--- config.mk ---
export PLATFORM = asap7
export DESIGN_NAME = mold_msg_framer
export DESIGN_NICKNAME = d
export VERILOG_FILES = /design/src/rtl/mold_msg_framer.sv
export SDC_FILE = /design/constraint.sdc
export NUM_CORES = 1
export LEC_CHECK = 0
export ABC_AREA = 1
export BUFFER_PORTS_ARGS = -buffer_cell BUFx4_ASAP7_75t_R
export CAP_MARGIN = 20
export CORE_AREA = 0.8 0.8 16.2 16.4
export CORNER = WC
export DETAILED_ROUTE_END_ITERATION = 10
export DIE_AREA = 0 0 17 17.2
export PLACE_DENSITY = 0.81
export SETUP_SLACK_MARGIN = 10.0
export SLEW_MARGIN = 20
export SYNTH_ARGS = -nofsm -noshare
export SYNTH_HDL_FRONTEND = slang
export SYNTH_SLANG_ARGS = --single-unit
export TNS_END_PERCENT = 50
--- constraint.sdc ---
# times in ps, capacitances in fF
create_clock -name clk -period 1410 [get_ports clk]
set_input_delay 282 -clock clk [delete_from_list [all_inputs] [get_ports clk]]
set_output_delay 282 -clock clk [all_outputs]
set_load 1 [all_outputs]
--- src/rtl/mold_msg_framer.sv ---
// mold_msg_framer: re-frames the MoldUDP64 per-beat message stream for the ITCH
// decoder. It tracks the bytes remaining against the declared length, generates
// an explicit last-beat marker, latches the message type byte, and counts
// completed messages and framing errors.
module mold_msg_framer #(
    parameter int unsigned AXI_DATA_W = 64,
    parameter int unsigned AXI_KEEP_W = AXI_DATA_W / 8,
    parameter int unsigned ML_W       = 16,
    parameter int unsigned MSG_CNT_W  = 32,
    parameter int unsigned ERR_CNT_W  = 16
) (
    input  logic                  clk,
    input  logic                  nreset,
    input  logic                  mold_msg_v_i,
    input  logic                  mold_msg_start_i,
    input  logic [ML_W-1:0]       mold_msg_len_i,
    input  logic [AXI_KEEP_W-1:0] mold_msg_mask_i,
    input  logic [AXI_DATA_W-1:0] mold_msg_data_i,
    output logic                  itch_v_o,
    output logic                  itch_start_o,
    output logic                  itch_last_o,
    output logic [AXI_KEEP_W-1:0] itch_mask_o,
    output logic [AXI_DATA_W-1:0] itch_data_o,
    output logic [7:0]            itch_type_o,
    output logic                  itch_err_o,
    output logic                  itch_trunc_o,
    output logic [MSG_CNT_W-1:0]  msg_cnt_o,
    output logic [ERR_CNT_W-1:0]  err_cnt_o
);

    localparam int unsigned PC_W  = $clog2(AXI_KEEP_W + 1);
    localparam int unsigned REM_W = ML_W + 1;
    localparam int unsigned ESUM_W = ERR_CNT_W + 2;

    typedef enum logic [0:0] {
        S_IDLE   = 1'b0,
        S_IN_MSG = 1'b1
    } state_t;

    state_t                  r_state;
    state_t                  w_state_nxt;
    logic [REM_W-1:0]        r_rem;

    logic [PC_W-1:0]         w_pc;
    logic [REM_W-1:0]        w_pc_ext;
    logic [REM_W-1:0]        w_len_ext;
    logic                    w_is_start;
    logic                    w_is_cont;
    logic                    w_is_orphan;
    logic                    w_start_bad;
    logic                    w_start_done;
    logic                    w_cont_done;
    logic                    w_cont_over;

    logic                    w_v;
    logic                    w_start;
    logic                    w_last;
    logic                    w_err;
    logic                    w_trunc;
    logic [AXI_KEEP_W-1:0]   w_mask;
    logic [AXI_DATA_W-1:0]   w_data;
    logic [7:0]              w_type;
    logic [REM_W-1:0]        w_rem;
    logic                    w_msg_inc;
    logic [1:0]              w_err_inc;
    logic [ESUM_W-1:0]       w_err_sum;
    logic [ERR_CNT_W-1:0]    w_err_cnt_nxt;

    // Byte count of the current beat (mask is contiguous, popcount is general).
    always_comb begin
        w_pc = '0;
        for (int i = 0; i < AXI_KEEP_W; i++) begin
            w_pc = w_pc + PC_W'(mold_msg_mask_i[i]);
        end
    end

    // Beat classification and length comparisons; all consumers gate on valid.
    always_comb begin
        w_pc_ext     = REM_W'(w_pc);
        w_len_ext    = REM_W'(mold_msg_len_i);
        w_is_start   = mold_msg_v_i & mold_msg_start_i;
        w_is_cont    = mold_msg_v_i & ~mold_msg_start_i & (r_state == S_IN_MSG);
        w_is_orphan  = mold_msg_v_i & ~mold_msg_start_i & (r_state == S_IDLE);
        w_start_bad  = (mold_msg_len_i == '0) || (w_len_ext < w_pc_ext);
        w_start_done = (w_len_ext == w_pc_ext);
        w_cont_done  = (w_pc_ext == r_rem);
        w_cont_over  = (w_pc_ext > r_rem);
    end

    // State register.
    always_ff @(posedge clk or negedge nreset) begin
        if (!nreset) begin
            r_state <= S_IDLE;
        end else begin
            r_state <= w_state_nxt;
        end
    end

    // Next-state logic: a message closes on completion or on any length error.
    always_comb begin
        w_state_nxt = r_state;
        if (w_is_start) begin
            w_state_nxt = (w_start_bad || w_start_done) ? S_IDLE : S_IN_MSG;
        end else if (w_is_cont && (w_cont_done || w_cont_over)) begin
            w_state_nxt = S_IDLE;
        end
    end

    // Output and counter-update logic for the next registered beat.
    always_comb begin
        w_v       = 1'b0;
        w_start   = 1'b0;
        w_last    = 1'b0;
        w_err     = 1'b0;
        w_trunc   = 1'b0;
        w_mask    = itch_mask_o;
        w_data    = itch_data_o;
        w_type    = itch_type_o;
        w_rem     = r_rem;
        w_msg_inc = 1'b0;
        w_err_inc = 2'd0;
        if (w_is_start) begin
            w_v       = 1'b1;
            w_start   = 1'b1;
            w_mask    = mold_msg_mask_i;
            w_data    = mold_msg_data_i;
            w_type    = mold_msg_data_i[7:0];
            w_rem     = w_len_ext - w_pc_ext;
            w_trunc   = (r_state == S_IN_MSG);
            w_err_inc = {1'b0, w_trunc};
            if (w_start_bad) begin
                w_last    = 1'b1;
                w_err     = 1'b1;
                w_err_inc = w_err_inc + 2'd1;
            end else if (w_start_done) begin
                w_last    = 1'b1;
                w_msg_inc = 1'b1;
            end
        end else if (w_is_cont) begin
            w_v    = 1'b1;
            w_mask = mold_msg_mask_i;
            w_data = mold_msg_data_i;
            if (w_cont_over) begin
                w_last    = 1'b1;
                w_err     = 1'b1;
                w_err_inc = 2'd1;
            end else if (w_cont_done) begin
                w_last    = 1'b1;
                w_msg_inc = 1'b1;
            end else begin
                w_rem = r_rem - w_pc_ext;
            end
        end else if (w_is_orphan) begin
            w_err_inc = 2'd1;
        end
    end

    // Saturating error counter: up to two events can land in one cycle.
    always_comb begin
        w_err_sum = ESUM_W'(err_cnt_o) + ESUM_W'(w_err_inc);
        if (w_err_sum > ESUM_W'({ERR_CNT_W{1'b1}})) begin
            w_err_cnt_nxt = {ERR_CNT_W{1'b1}};
        end else begin
            w_err_cnt_nxt = ERR_CNT_W'(w_err_sum);
        end
    end

    // Registered outputs, remaining-byte counter and statistics.
    always_ff @(posedge clk or negedge nreset) begin
        if (!nreset) begin
            r_rem        <= '0;
            itch_v_o     <= 1'b0;
            itch_start_o <= 1'b0;
            itch_last_o  <= 1'b0;
            itch_err_o   <= 1'b0;
            itch_trunc_o <= 1'b0;
            itch_mask_o  <= '0;
            itch_data_o  <= '0;
            itch_type_o  <= '0;
            msg_cnt_o    <= '0;
            err_cnt_o    <= '0;
        end else begin
            r_rem        <= w_rem;
            itch_v_o     <= w_v;
            itch_start_o <= w_start;
            itch_last_o  <= w_last;
            itch_err_o   <= w_err;
            itch_trunc_o <= w_trunc;
            itch_mask_o  <= w_mask;
            itch_data_o  <= w_data;
            itch_type_o  <= w_type;
            msg_cnt_o    <= msg_cnt_o + MSG_CNT_W'(w_msg_inc);
            err_cnt_o    <= w_err_cnt_nxt;
        end
    end

endmodule

* After elaboration in Yosys (flattened, before gate mapping) *
Cells that the tools add are included.
Widths: inputs -> output; s select.

storage, ports and cells
  register bits = 151
  input port bits = 92
  output and inout port bits = 133
  word-level logic and storage cells = 80

cells by class
  add/subtract/negate cells = 12
  magnitude comparators = 3
  equality and inequality tests = 4
  muxes and demuxes = 35
  bitwise logic cells = 6
  reduce and logical (&&, ||, !) cells = 8

operator list
  kind                  number
  $mux 64               2
  $mux 17               4
  $add 32x1->32         1
  $mux 1                23
  $add 16x2->17         1
  $eq 4x17->1           1
  $gt 17x16->1 const B  1
  $gt 4x17->1           1
  $sub 16x4->17         1
  $sub 17x4->17         1
  $add 4x1->4           4
  $eq 16x4->1           1
  $logic_not 16->1      1
  $lt 16x4->1           1
  $mux 16               1
  $mux 8                2
  $mux 2                3
  $add 3x1->4           1
  $and 1x1->1           4
  $ne 2x2->1 const B    2
  $reduce_bool 2->1     2
  $add 2x1->3           1
  $logic_or 1x1->1      3
  $reduce_and 3->1      1
  other kinds (4)       5

* Logic depth before layout (Yosys ltp) *
Gate-level depths: netlist of run 1.

  depth in word-level cells = 14
  gate-level depth with buffers = 22
  gate-level depth less buffers = 22

* Worst setup path after synthesis of run 1 *
Ideal clock, no wire load.

  path kind = in2reg
  start point = input port mold_msg_mask_i[1]
  end point = register msg_cnt_o[25]
  library setup time = 34.4 ps
  arrival time = 1,319.5 ps
  data required time = 1,375.6 ps
  slack = 56.1 ps
  cell stages on the path = 21
  path buffers = 0
  cells stage by stage = INVx1 > FAx1 > FAx1 > INVx1 > FAx1 > INVx1 > NAND2x1 > OR4x1 > AOI21x1 > FAx1 > AO21x1 > NAND3x1 > NOR3x1 > NAND3x1 > NOR3x1 > OAI21x1 > NAND2x1 > OR2x2 > NOR2x1 > NAND2x1 > XOR2x2

between the ends
  word-level cells in the longest chain between the ends = 13
  elaborated cells between the ends (all ways) = 19
  classes of those cells = add/sub: 8; order compare: 2; eq/ne: 2; mux: 6; reduce/logical: 1

RTL lines
  what                                                 line  source
  start: declaration                                   17    input logic [AXI_KEEP_W-1:0] mold_msg_mask_i,
  $add 1x1->2 *                                        73    w_pc = w_pc + PC_W'(mold_msg_mask_i[i]);
  $add 2x1->3 *                                        73
  $add 3x1->4 *                                        73
  $add 4x1->4 * (4 in series)                          73
  branches (longest 4 deep; another with $gt 4x17->1)  n/a
  $mux 1 *                                             122   if (w_is_start) begin
  $add 32x1->32 *                                      192   msg_cnt_o <= msg_cnt_o + MSG_CNT_W'(w_msg_inc);
  end signal: assignment                               192
  end: declaration                                     27    output logic [MSG_CNT_W-1:0] msg_cnt_o,

Every way passes the cells marked *.
A chain may end at the register's enable or synchronous reset.

* Worst setup path in the final report of run 1 *
Same ends and word-level chain as after synthesis.

==> impl_metrics.py, run 1 <==
metrics = {
    "detailed_routing": {
        "antenna_left": 0,
        "vias": 9548,
        "wirelength_um": 2740,
        "drtIter0Drc": 267,
        "via_per_inst": 6.56,
        "drc_errors": 0,
        "post_drt_wl_per_cell_um": 1.88,
        "dr_wl_m4_um": 336,
        "firstDrtPassIters": 4,
        "m2_length_um": 971,
        "route.m3.wl_um": 1340,
    },
    "timing": {
        "slew-limit-headroom_pct": 20.0,
        "grt_setup_unrepaired": "false",
        "skew_ps": 9.15,
        "fmax_ghz": 0.764,
        "period_share_pct": 92.8,
        "slew_violations": 0,
        "worstMarginPinSlew_ps": 256,
        "setup_viol": 0,
        "hold_viol_final": 0,
        "tns_ps": 0,
        "fin_crit_ps": 1308,
    },
    "pwr": {
        "cellPowerDensity_mw_per_mm2": 1770,
        "power.total_uw": 291,
        "clkPwrFrac_pct": 31.4,
        "combinationalPowerShare_pct": 34.7,
        "p_seq_share_pct": 33.9,
        "internal_power_uw": 189,
        "power_leakage_uw": 1.78,
        "irDropWorstVdd_mv": 0.758,
        "swShare_pct": 34.6,
        "power_switching_uw": 101,
    },
    "clocking": {
        "cts_sinks": 151,
        "cts_buffer_depth": 2,
        "cts_tree": "done",
        "cts_buffers": 17,
        "clockRootBuffer": "BUFx4",
        "hold_buffers": 0,
        "clkTransAtPathRegs_ps": 24,
        "clk_latency_ps": 125,
        "cts_setup_buffers": 0,
        "htree_num_levels": 4,
        "cts_resized": 0,
    },
    "synthesis": {
        "synthesis.area_sq_um": 127,
        "async_reset_ff_share_pct": 100,
        "yosys_warnings": 1,
        "yosysSeqAreaShare_pct": 45.0,
        "yosys.area.top_type": "DFFASRHQNx1",
        "synth_commonest_cells": "INVx1, DFFASRHQNx1, AO21x1, AND2x2",
        "syn_avg_cell_area_sq_um": 0.133,
        "synth_top_area_share_pct": 45.0,
        "yosysMostFrequentCell": "INVx1",
        "ys_types": 37,
        "syn_inst": 954,
        "synth_ff_type": "DFFASRHQNx1",
        "synth_seq_cells": 151,
        "synthTopCellsByArea": "DFFASRHQNx1, AO21x1, INVx1, AND2x2, XOR2x2",
    },
    "place": {
        "gp_congestion": 0.551,
        "place_area_sq_um": 159,
        "portBuffers": 224,
        "dp_cells": 1424,
        "post-dp-hpwl_um": 2160,
    },
    "setup_path": {
        "cp_cell_sequence": "BUFx4 -> INVx1 -> FAx1 -> FAx1 -> INVx1 -> FAx1 -> INVx1 -> NAND2x1 -> OR4x1 -> AOI21x1 -> FAx1 -> AO21x1 -> NAND3x1 -> NOR3x1 -> NAND3x1 -> NOR3x1 -> OAI21x1 -> NAND2x1 -> OR2x2 -> NOR2x1 -> NAND2x1 -> XOR2x2",
        "startpoint_type": "input port",
        "path_class": "input port to flip-flop",
        "crit_path_top_delay_cell": "FAx1",
        "end_kind": "flip-flop",
        "cp.required_ps": 1494,
        "cp_top_family": "adder cells",
        "cpMostUsedCell": "FAx1",
        "cp_max_fo": 5,
        "max_stage_delay_ps": 139,
        "critPathBufInv": 4,
        "arrival_ps": 1392,
    },
    "global_route": {
        "busiest_layer": "M2",
        "overflow": 0,
        "grt_pass1_vias": 8866,
        "global_route.usage.m4_pct": 3.06,
        "track_usage_pct": 11.5,
        "grt_use_m3_pct": 22.9,
        "grt_pass1_wl_um": 4380,
        "gr-usage-m2_pct": 27.9,
        "grt_max_degree": 79,
    },
    "run": {
        "drv_cap": 0,
    },
    "final_layout": {
        "drive_above_1_share_pct": 32.6,
        "syn_to_final_growth_pct": 29.4,
        "fin_area_sq_um": 165,
        "final_net_count": 1427,
        "antenna_cells": 0,
        "final_cells": 1456,
    },
    "floorplan": {
        "dieArea_sq_um": 292,
        "io_pins": 225,
        "start_util_pct": 53.8,
        "fp.dieW_um": 17,
        "die_h_um": 17.2,
        "rows": 57,
        "core_sq_um": 237,
    },
    "run_status": {
        "outcome": "completed",
    },
    "hold_path": {
        "hold_class": "flip-flop to flip-flop",
    },
}
==> placed cells by master (no fill, tap or decap), types with 4 or more instances in the layout <==
master       count
XOR2x2          45
INVx4            4
BUFx4          224
AND2x2          95
OAI21x1         32
BUFx2            7
NAND2x1         43
DFFASRHQNx1    151
NOR2x1          52
AND4x1          22
NOR2x2           4
FAx1             6
TIEHIx1        151
NAND3x1         12
AOI21x1         22
BUFx10          16
AO32x1           4
OA21x2          10
NOR3x1           9
OR4x1            5
AND5x1           9
OR3x1           10
AND3x1          52
INVx1          208
AO21x1         109
==> registers in the layout, summed over array words and instances, names as in the netlist <==
signal	cells
err_cnt_o	16
itch_type_o	8
itch_data_o	64
msg_cnt_o	32
itch_last_o	1
itch_mask_o	8
itch_err_o	1
r_state	1
r_rem	17
itch_trunc_o	1
itch_start_o	1
itch_v_o	1
==> worst paths after layout <==
path / startpoint / end / slack, ps / depth (start not counted)
setup / recovery: mold_msg_mask_i[1] / msg_cnt_o[25]$_DFF_PN0_ / 102 / 22
min in group asynchronous: nreset / err_cnt_o[8]$_DFF_PN0_ / 170 / 1
setup reg to reg: r_rem[0]$_DFFE_PN0P_ / msg_cnt_o[25]$_DFF_PN0_ / 683 / 15
max in group asynchronous: nreset / msg_cnt_o[26]$_DFF_PN0_ / 999 / 2
hold / removal: r_rem[0]$_DFFE_PN0P_ / r_rem[0]$_DFFE_PN0P_ / 83 / 1
hold reg to reg: r_rem[0]$_DFFE_PN0P_ / r_rem[0]$_DFFE_PN0P_ / 83 / 1
==> worst reg2reg max path, stage by stage (launching register included) <==
cell,delay (ps)
DFFASRHQNx1,100
INVx1,31
OR2x2,43
MAJx2,39
FAx1,42
AO21x1,52
NAND3x1,47
NOR3x1,60
NAND3x1,44
NOR3x1,30
OAI21x1,34
NAND2x1,33
OR2x2,47
NOR2x1,24
NAND2x1,19
XOR2x2,50
==> logic make-up (layout without fill, tap and decap cells) <==
| group | count (synthesis) | in the layout | synth area share [%] |
|---|---|---|---|
| AO/OA/AOI/OAI | 186 | 186 | 14.6 |
| buffers and inverters | 239 | 477 | 9.05 |
| adder cells (fa/ha/maj) | 7 | 7 | 1.07 |
| XOR/XNOR | 49 | 49 | 6.20 |
| AND/OR/NAND/NOR | 321 | 321 | 24.1 |
| flip-flops | 151 | 151 | 45.0 |
| other | 1 | 151 | 0.0344 |
==> power groups by stage <==
stage / combinational, uW / sequential, uW / clock [uW]
after global routing: 106 / 99.4 / 95.9
final: 101 / 98.7 / 91.6
after global placement: 99.7 / 100 / 0
after floorplan: 72.2 / 99.3 / 0
after CTS: 101 / 98.7 / 92.3
after detailed placement: 101 / 100 / 0
==> metal layers <==
metal,share of wire (%),vias to the layer above
M7,0,-
M6,0,0
M3,49,682
M5,3.3,0
M1,-,3590
M2,35,5152
M4,12,124
==> cell type report <==
type                            instances  area [sq um]
Fill cell                            1274          72.1
Clock inverter                         14          2.20
Tap cell                              114          3.32
Inverter                              210          9.23
Timing Repair Buffer                  235          24.1
Sequential cell                       151          57.2
Clock buffer                           18          3.54
Tie cell                              151          6.60
Multi-Input combinational cell        563          58.5
==> stage by stage <==
stage	hold WS (ps)	utilization [%]	worst slack (ps)
finish	83.1	69.6	102
floorplan	77.6	-	56.1
global placement	82.6	66.9	3.54
CTS	83.8	69.6	104
detailed placement	84.0	67.1	-12.0
global route	85.6	69.6	51.9
Note: power is estimated with default switching activity, not from simulation.
==> inputs of run 2 (changes only) <==
Settings changed: ABC_AREA 1 to default, CORE_AREA 0.8 0.8 16.2 16.4 to 0.8 0.8 17.4 17.6, DIE_AREA 0 0 17 17.2 to 0 0 18.2 18.4, PLACE_DENSITY 0.81 to 0.69, RECOVER_POWER from default to 50.
==> impl_metrics.py, run 2 <==
metrics = {
    "run_status": {
        "outcome": "complete, but fails checks",
        "violations": "max-slew violations",
    },
    "clocking": {
        "cts_tree": "done",
        "cts_buffers": 17,
        "cts_setup_buffers": 0,
        "clockRootBuffer": "BUFx4",
        "cts_sinks": 151,
        "clkTransAtPathRegs_ps": 23,
        "hold_buffers": 0,
        "clk_latency_ps": 126,
        "cts_resized": 0,
        "cts_buffer_depth": 2,
        "htree_num_levels": 4,
    },
    "place": {
        "gp_congestion": 0.569,
        "post-dp-hpwl_um": 2030,
        "dp_cells": 1332,
        "portBuffers": 224,
        "place_worst_setup_slack_ps": -22.9,
    },
    "detailed_routing": {
        "wirelength_um": 2780,
        "route.m3.wl_um": 1320,
        "vias": 9281,
        "drc_errors": 0,
        "via_per_inst": 6.79,
        "drtIter0Drc": 263,
        "dr_wl_m4_um": 310,
        "antenna_left": 0,
        "firstDrtPassIters": 4,
        "m2_length_um": 990,
        "post_drt_wl_per_cell_um": 2.03,
    },
    "timing": {
        "period_share_pct": 92.9,
        "grt_setup_unrepaired": "false",
        "slew_violations": 180,
        "setup_ws_ps": 100,
        "worstMarginPinSlew_ps": 594,
        "hold_viol_final": 0,
        "skew_ps": 7.76,
        "fin_crit_ps": 1310,
        "setup_viol": 0,
        "tns_ps": 0,
        "fmax_ghz": 0.764,
        "slew-limit-headroom_pct": -85.6,
    },
    "synthesis": {
        "synth_compound_area_share_pct": 15.0,
        "syn_inst": 863,
        "syn_avg_cell_area_sq_um": 0.141,
        "synth_commonest_cells": "INVx1, DFFASRHQNx1, AO21x1, AND3x1, XNOR2x2",
        "yosysMostFrequentCell": "INVx1",
        "synthAdderAreaFrac_pct": 1.22,
        "synth_ff_type": "DFFASRHQNx1",
        "async_reset_ff_share_pct": 100,
        "ys_types": 42,
        "yosys_warnings": 1,
        "yosys.area.top_type": "DFFASRHQNx1",
        "synthesis.area_sq_um": 122,
        "synthTopCellsByArea": "DFFASRHQNx1, AO21x1, AND3x1, XNOR2x2, INVx1",
        "yosysSeqAreaShare_pct": 47.0,
        "synth_top_area_share_pct": 47.0,
        "synth_seq_cells": 151,
        "synthXorXnorAreaFrac_pct": 8.03,
        "synthSimpleGateAreaFrac_pct": 19.9,
        "synth_comb_area_leader": "simple AND/OR/NAND/NOR gates",
    },
    "run": {
        "drv_cap": 0,
    },
    "setup_path": {
        "cp.required_ps": 1518,
        "cp_top_family": "adder cells",
        "critPathBufInv": 5,
        "max_stage_delay_ps": 146,
        "arrival_ps": 1417,
        "startpoint_type": "input port",
        "path_class": "input port to flip-flop",
        "cpMostUsedCell": "FAx1",
        "cp_max_fo": 9,
        "crit_path_top_delay_cell": "FAx1",
        "cp_cell_sequence": "BUFx4 -> INVx1 -> FAx1 -> FAx1 -> INVx1 -> FAx1 -> BUFx6f -> INVx2 -> AND3x1 -> OR3x1 -> AND2x2 -> MAJx2 -> FAx1 -> MAJx2 -> AND3x1 -> OA211x2 -> AO32x2 -> OAI21x1 -> OR5x1 -> AO21x2",
        "end_kind": "flip-flop",
    },
    "final_layout": {
        "top_register": "itch_data_o",
        "final_net_count": 1329,
        "largest_register_ff_count": 64,
        "final_util_pct": 57.0,
        "antenna_cells": 0,
        "final_common_cell": "BUFx4",
        "reg_top3": "itch_data_o x64, msg_cnt_o x32, r_rem x17",
        "fillers": 1524,
        "final_cell_mix": "BUFx4, INVx1, DFFASRHQNx1, TIEHIx1, AO21x1",
        "syn_to_final_growth_pct": 29.7,
        "drive_above_1_share_pct": 32.4,
        "final_cells": 1366,
    },
    "pwr": {
        "irDropWorstVdd_mv": 1.15,
        "cellPowerDensity_mw_per_mm2": 1950,
        "power_leakage_uw": 1.69,
        "power.total_uw": 308,
    },
    "floorplan": {
        "fp.dieW_um": 18.2,
        "start_util_pct": 43.9,
        "dieArea_sq_um": 335,
        "core_sq_um": 278,
        "die_h_um": 18.4,
        "io_pins": 225,
        "rows": 62,
    },
    "global_route": {
        "grt_max_degree": 105,
        "track_usage_pct": 10.3,
        "overflow": 0,
        "grt_pass1_wl_um": 4400,
        "grt_pass1_vias": 8761,
    },
    "hold_path": {
        "hold_class": "flip-flop to flip-flop",
    },
}
==> run 2: cell count changes in the layout (fill, tap and decap cells not counted), moves of 30 or more <==
cell,delta
AND2x2,-78
AND3x1,+47
INVx1,-47
XNOR2x2,+43
XOR2x2,-41
NOR2x1,-38
OR3x1,+32
NAND2x1,-30
==> run 2: through the flow <==
step	hold WS, ps	area (sq um)
2_1_floorplan	82.8	128
3_3_place_gp	87.1	153
3_5_place_dp	88.3	153
4_1_cts	89.2	158
5_1_grt	92.4	158
6_report	88.7	158
==> run 2: path summary, 6_finish.rpt <==
| kind | from | slack (ps) | cells after the start | endpoint |
|---|---|---|---|---|
| max | mold_msg_mask_i[1] | 100 | 20 | err_cnt_o[8]$_DFF_PN0_ |
| max in group asynchronous | nreset | 628 | 4 | itch_data_o[19]$_DFFE_PN0P_ |
| min reg2reg | r_rem[15]$_DFFE_PN0P_ | 89 | 1 | r_rem[15]$_DFFE_PN0P_ |
| min in group asynchronous | nreset | 265 | 1 | err_cnt_o[2]$_DFF_PN0_ |
| min | r_rem[15]$_DFFE_PN0P_ | 89 | 1 | r_rem[15]$_DFFE_PN0P_ |
| max reg2reg | r_state$_DFFE_PN0P_ | 729 | 7 | itch_data_o[19]$_DFFE_PN0P_ |
==> run 2: cells by family (layout without fill, tap and decap cells) <==
group | Yosys count | after routing
compound gates | 177 | 177
xor+xnor | 60 | 60
simple gates | 260 | 260
buf+inv | 206 | 435
flops | 151 | 151
other cells | 1 | 151
fa+ha+maj | 8 | 8
==> run 2: power breakdown <==
group,internal [uW],switching (uW),total (uW)
Sequential,95.3,11.5,107
Combinational,59.7,47.0,108
Clock,54.8,37.7,92.6
Total,210,96.1,308
==> run 2: layer usage <==
metal / vias up / GRT usage, % / share of wire [%]
M3: 625 / 19.8 / 48
M7: - / 0 / 0
M5: 2 / 3.80 / 5.4
M6: 0 / 0 / 0
M4: 159 / 3.67 / 11
M2: 5073 / 23.4 / 36
M1: 3422 / - / -
==> run 2: area by class of cell <==
| cell class | instances | area, sq um | share of cell area [%] |
|---|---|---|---|
| inverters | 165 | 7.36 | 4.66 |
| well taps | 124 | 3.62 | 2.29 |
| repair buffers | 240 | 24.4 | 15.4 |
| multi-input cells | 505 | 53.8 | 34.0 |
| clock inverters | 5 | 0.394 | 0.249 |
| tie cells | 151 | 6.60 | 4.18 |
| flip-flops and latches | 151 | 57.2 | 36.2 |
| clock buffers | 25 | 4.71 | 2.98 |
==> run 2: worst register-to-register path, stage delays in order (launching register included) <==
cell and delay [ps]:
DFFASRHQNx1 130, OR3x1 63, BUFx2 89, NAND2x1 142, BUFx3 88, BUFx12f 50, BUFx10 48, AO21x1 40
==> inputs of run 3 (changes only) <==
Settings changed: ABC_AREA from default to 1, CORE_AREA 0.8 0.8 17.4 17.6 to 0.8 0.8 17.8 18, DIE_AREA 0 0 18.2 18.4 to 0 0 18.6 18.8, GPL_ROUTABILITY_DRIVEN from default to 0.
==> impl_metrics.py, run 3 (synthesis results as in run 1) <==
metrics = {
    "setup_path": {
        "max_stage_delay_ps": 138,
        "cpMostUsedCell": "FAx1",
        "startpoint_type": "input port",
        "cp_cell_sequence": "BUFx4 -> INVx1 -> FAx1 -> FAx1 -> INVx1 -> FAx1 -> INVx1 -> NAND2x1 -> OR4x1 -> AOI21x1 -> FAx1 -> AO21x1 -> NAND3x1 -> NOR3x1 -> NAND3x1 -> NOR3x1 -> OAI21x1 -> NAND2x1 -> OR2x2 -> NOR2x1 -> NAND2x1 -> XOR2x2",
        "arrival_ps": 1387,
        "path_class": "input port to flip-flop",
        "startpoint": "mold_msg_mask_i[1]",
        "crit_path_top_delay_cell": "FAx1",
        "cp.required_ps": 1495,
        "end_kind": "flip-flop",
        "cp_max_fo": 7,
        "worstReg2RegStart": "r_state$_DFFE_PN0P_",
    },
    "hold_path": {
        "holdCritStartpoint": "r_rem[0]$_DFFE_PN0P_",
        "hold_class": "flip-flop to flip-flop",
    },
    "final_layout": {
        "reg_top3": "itch_data_o x64, msg_cnt_o x32, r_rem x17",
        "syn_to_final_growth_pct": 28.6,
        "drive_above_1_share_pct": 32.4,
        "final_net_count": 1427,
        "final_cell_mix": "BUFx4, INVx1, DFFASRHQNx1, TIEHIx1, AO21x1",
        "top_register": "itch_data_o",
        "antenna_cells": 0,
        "fillers": 1568,
        "largest_register_ff_count": 64,
        "final_common_cell": "BUFx4",
        "fin_area_sq_um": 164,
    },
    "timing": {
        "skew_ps": 8.78,
        "slew_violations": 183,
        "fmax_ghz": 0.768,
        "slew-limit-headroom_pct": -135,
        "period_share_pct": 92.3,
        "fin_crit_ps": 1302,
        "worstMarginPinSlew_ps": 753,
        "setup_viol": 0,
        "hold_viol_final": 0,
        "setup_ws_ps": 108,
        "grt_setup_unrepaired": "false",
        "tns_ps": 0,
    },
    "detailed_routing": {
        "drc_errors": 0,
        "vias": 9484,
        "antenna_left": 0,
        "firstDrtPassIters": 4,
        "drtIter0Drc": 178,
        "via_per_inst": 6.46,
        "wirelength_um": 2800,
        "post_drt_wl_per_cell_um": 1.91,
    },
    "clocking": {
        "htree_num_levels": 4,
        "cts_sinks": 151,
        "clk_latency_ps": 126,
        "clockRootBuffer": "BUFx4",
        "cts_tree": "done",
        "cts_buffer_depth": 2,
        "clkTransAtPathRegs_ps": 22,
        "cts_buffers": 17,
        "hold_buffers": 0,
        "cts_setup_buffers": 0,
        "cts_resized": 0,
    },
    "global_route": {
        "grt_use_m3_pct": 17.9,
        "global_route.usage.m4_pct": 3.34,
        "track_usage_pct": 9.88,
        "gr-usage-m2_pct": 24.5,
        "grt_pass1_wl_um": 4410,
        "overflow": 0,
        "grt_pass1_vias": 8647,
        "grt_max_degree": 75,
        "busiest_layer": "M2",
    },
    "run_status": {
        "outcome": "complete, but fails checks",
        "violations": "max-capacitance violations, max-slew violations",
    },
    "floorplan": {
        "rows": 63,
        "die_h_um": 18.8,
        "core_sq_um": 288,
        "fp.dieW_um": 18.6,
        "start_util_pct": 44.1,
        "io_pins": 225,
        "dieArea_sq_um": 350,
    },
    "place": {
        "place_worst_setup_slack_ps": -12.3,
        "post-dp-hpwl_um": 2180,
        "place_area_sq_um": 159,
        "portBuffers": 224,
    },
    "run": {
        "drv_cap": 1,
    },
    "pwr": {
        "power_leakage_uw": 1.76,
        "irDropWorstVdd_mv": 0.802,
        "cellPowerDensity_mw_per_mm2": 1760,
    },
}
-- run 3: changes by cell type in the layout (fill, tap and decap cells not counted), moves of 17 or more --
cell     previous run  this run
AND2x2             17        95
XNOR2x2            45         2
OAI21x1            15        32
OR3x1              42        10
NOR2x1             14        52
OR4x1              24         5
AND3x1             99        52
INVx1             161       209
XOR2x2              4        45
NAND2x1            13        43
-- run 3: metal layers --
layer	part of all wire, %	wire length [um]
M6	0	0
M4	12	325
M2	39	1090
M5	4.8	134
M7	0	0
M3	45	1250
-- run 3: final cells by class --
cell class	count	area, sq um	area share [%]
repair buffers	235	23.6	14.4
clock buffers	22	4.13	2.52
flip-flops and latches	151	57.2	35.0
well taps	126	3.67	2.24
clock inverters	9	0.802	0.490
inverters	210	9.20	5.62
multi-input cells	563	58.5	35.7
tie cells	151	6.60	4.03
-- run 3: metrics by stage --
stage               hold slack [ps]  total power, uW  utilization [%]  cells
floorplan                      77.6              171                -   1104
global placement               83.2              201             55.1   1436
detailed placement             83.4              201             55.1   1436
CTS                            83.2              290             56.8   1467
global route                   85.8              300             56.8   1467
finish                         82.7              289             56.8   1467
-- run 3: final timing paths --
kind,endpoint,slack (ps),cells after the start
max,msg_cnt_o[25]$_DFF_PN0_,108,22
min reg2reg,r_rem[0]$_DFFE_PN0P_,83,1
min,r_rem[0]$_DFFE_PN0P_,83,1
max in group asynchronous,msg_cnt_o[7]$_DFF_PN0_,782,2
max reg2reg,itch_data_o[47]$_DFFE_PN0P_,533,3
min in group asynchronous,err_cnt_o[9]$_DFF_PN0_,270,1
-- run 3: critical path: cells and delay by family --
family,cells,cell delay [ps]
XOR/XNOR,1,49
adder cells (fa/ha/maj),4,404
buffers and inverters,4,128
AO/OA/AOI/OAI,3,139
AND/OR/NAND/NOR,10,380
-- run 3: report_power, final --
part	internal, uW	switching (uW)
sequential	91.0	7.55
clock	49.6	39.3
combinational	51.1	48.3
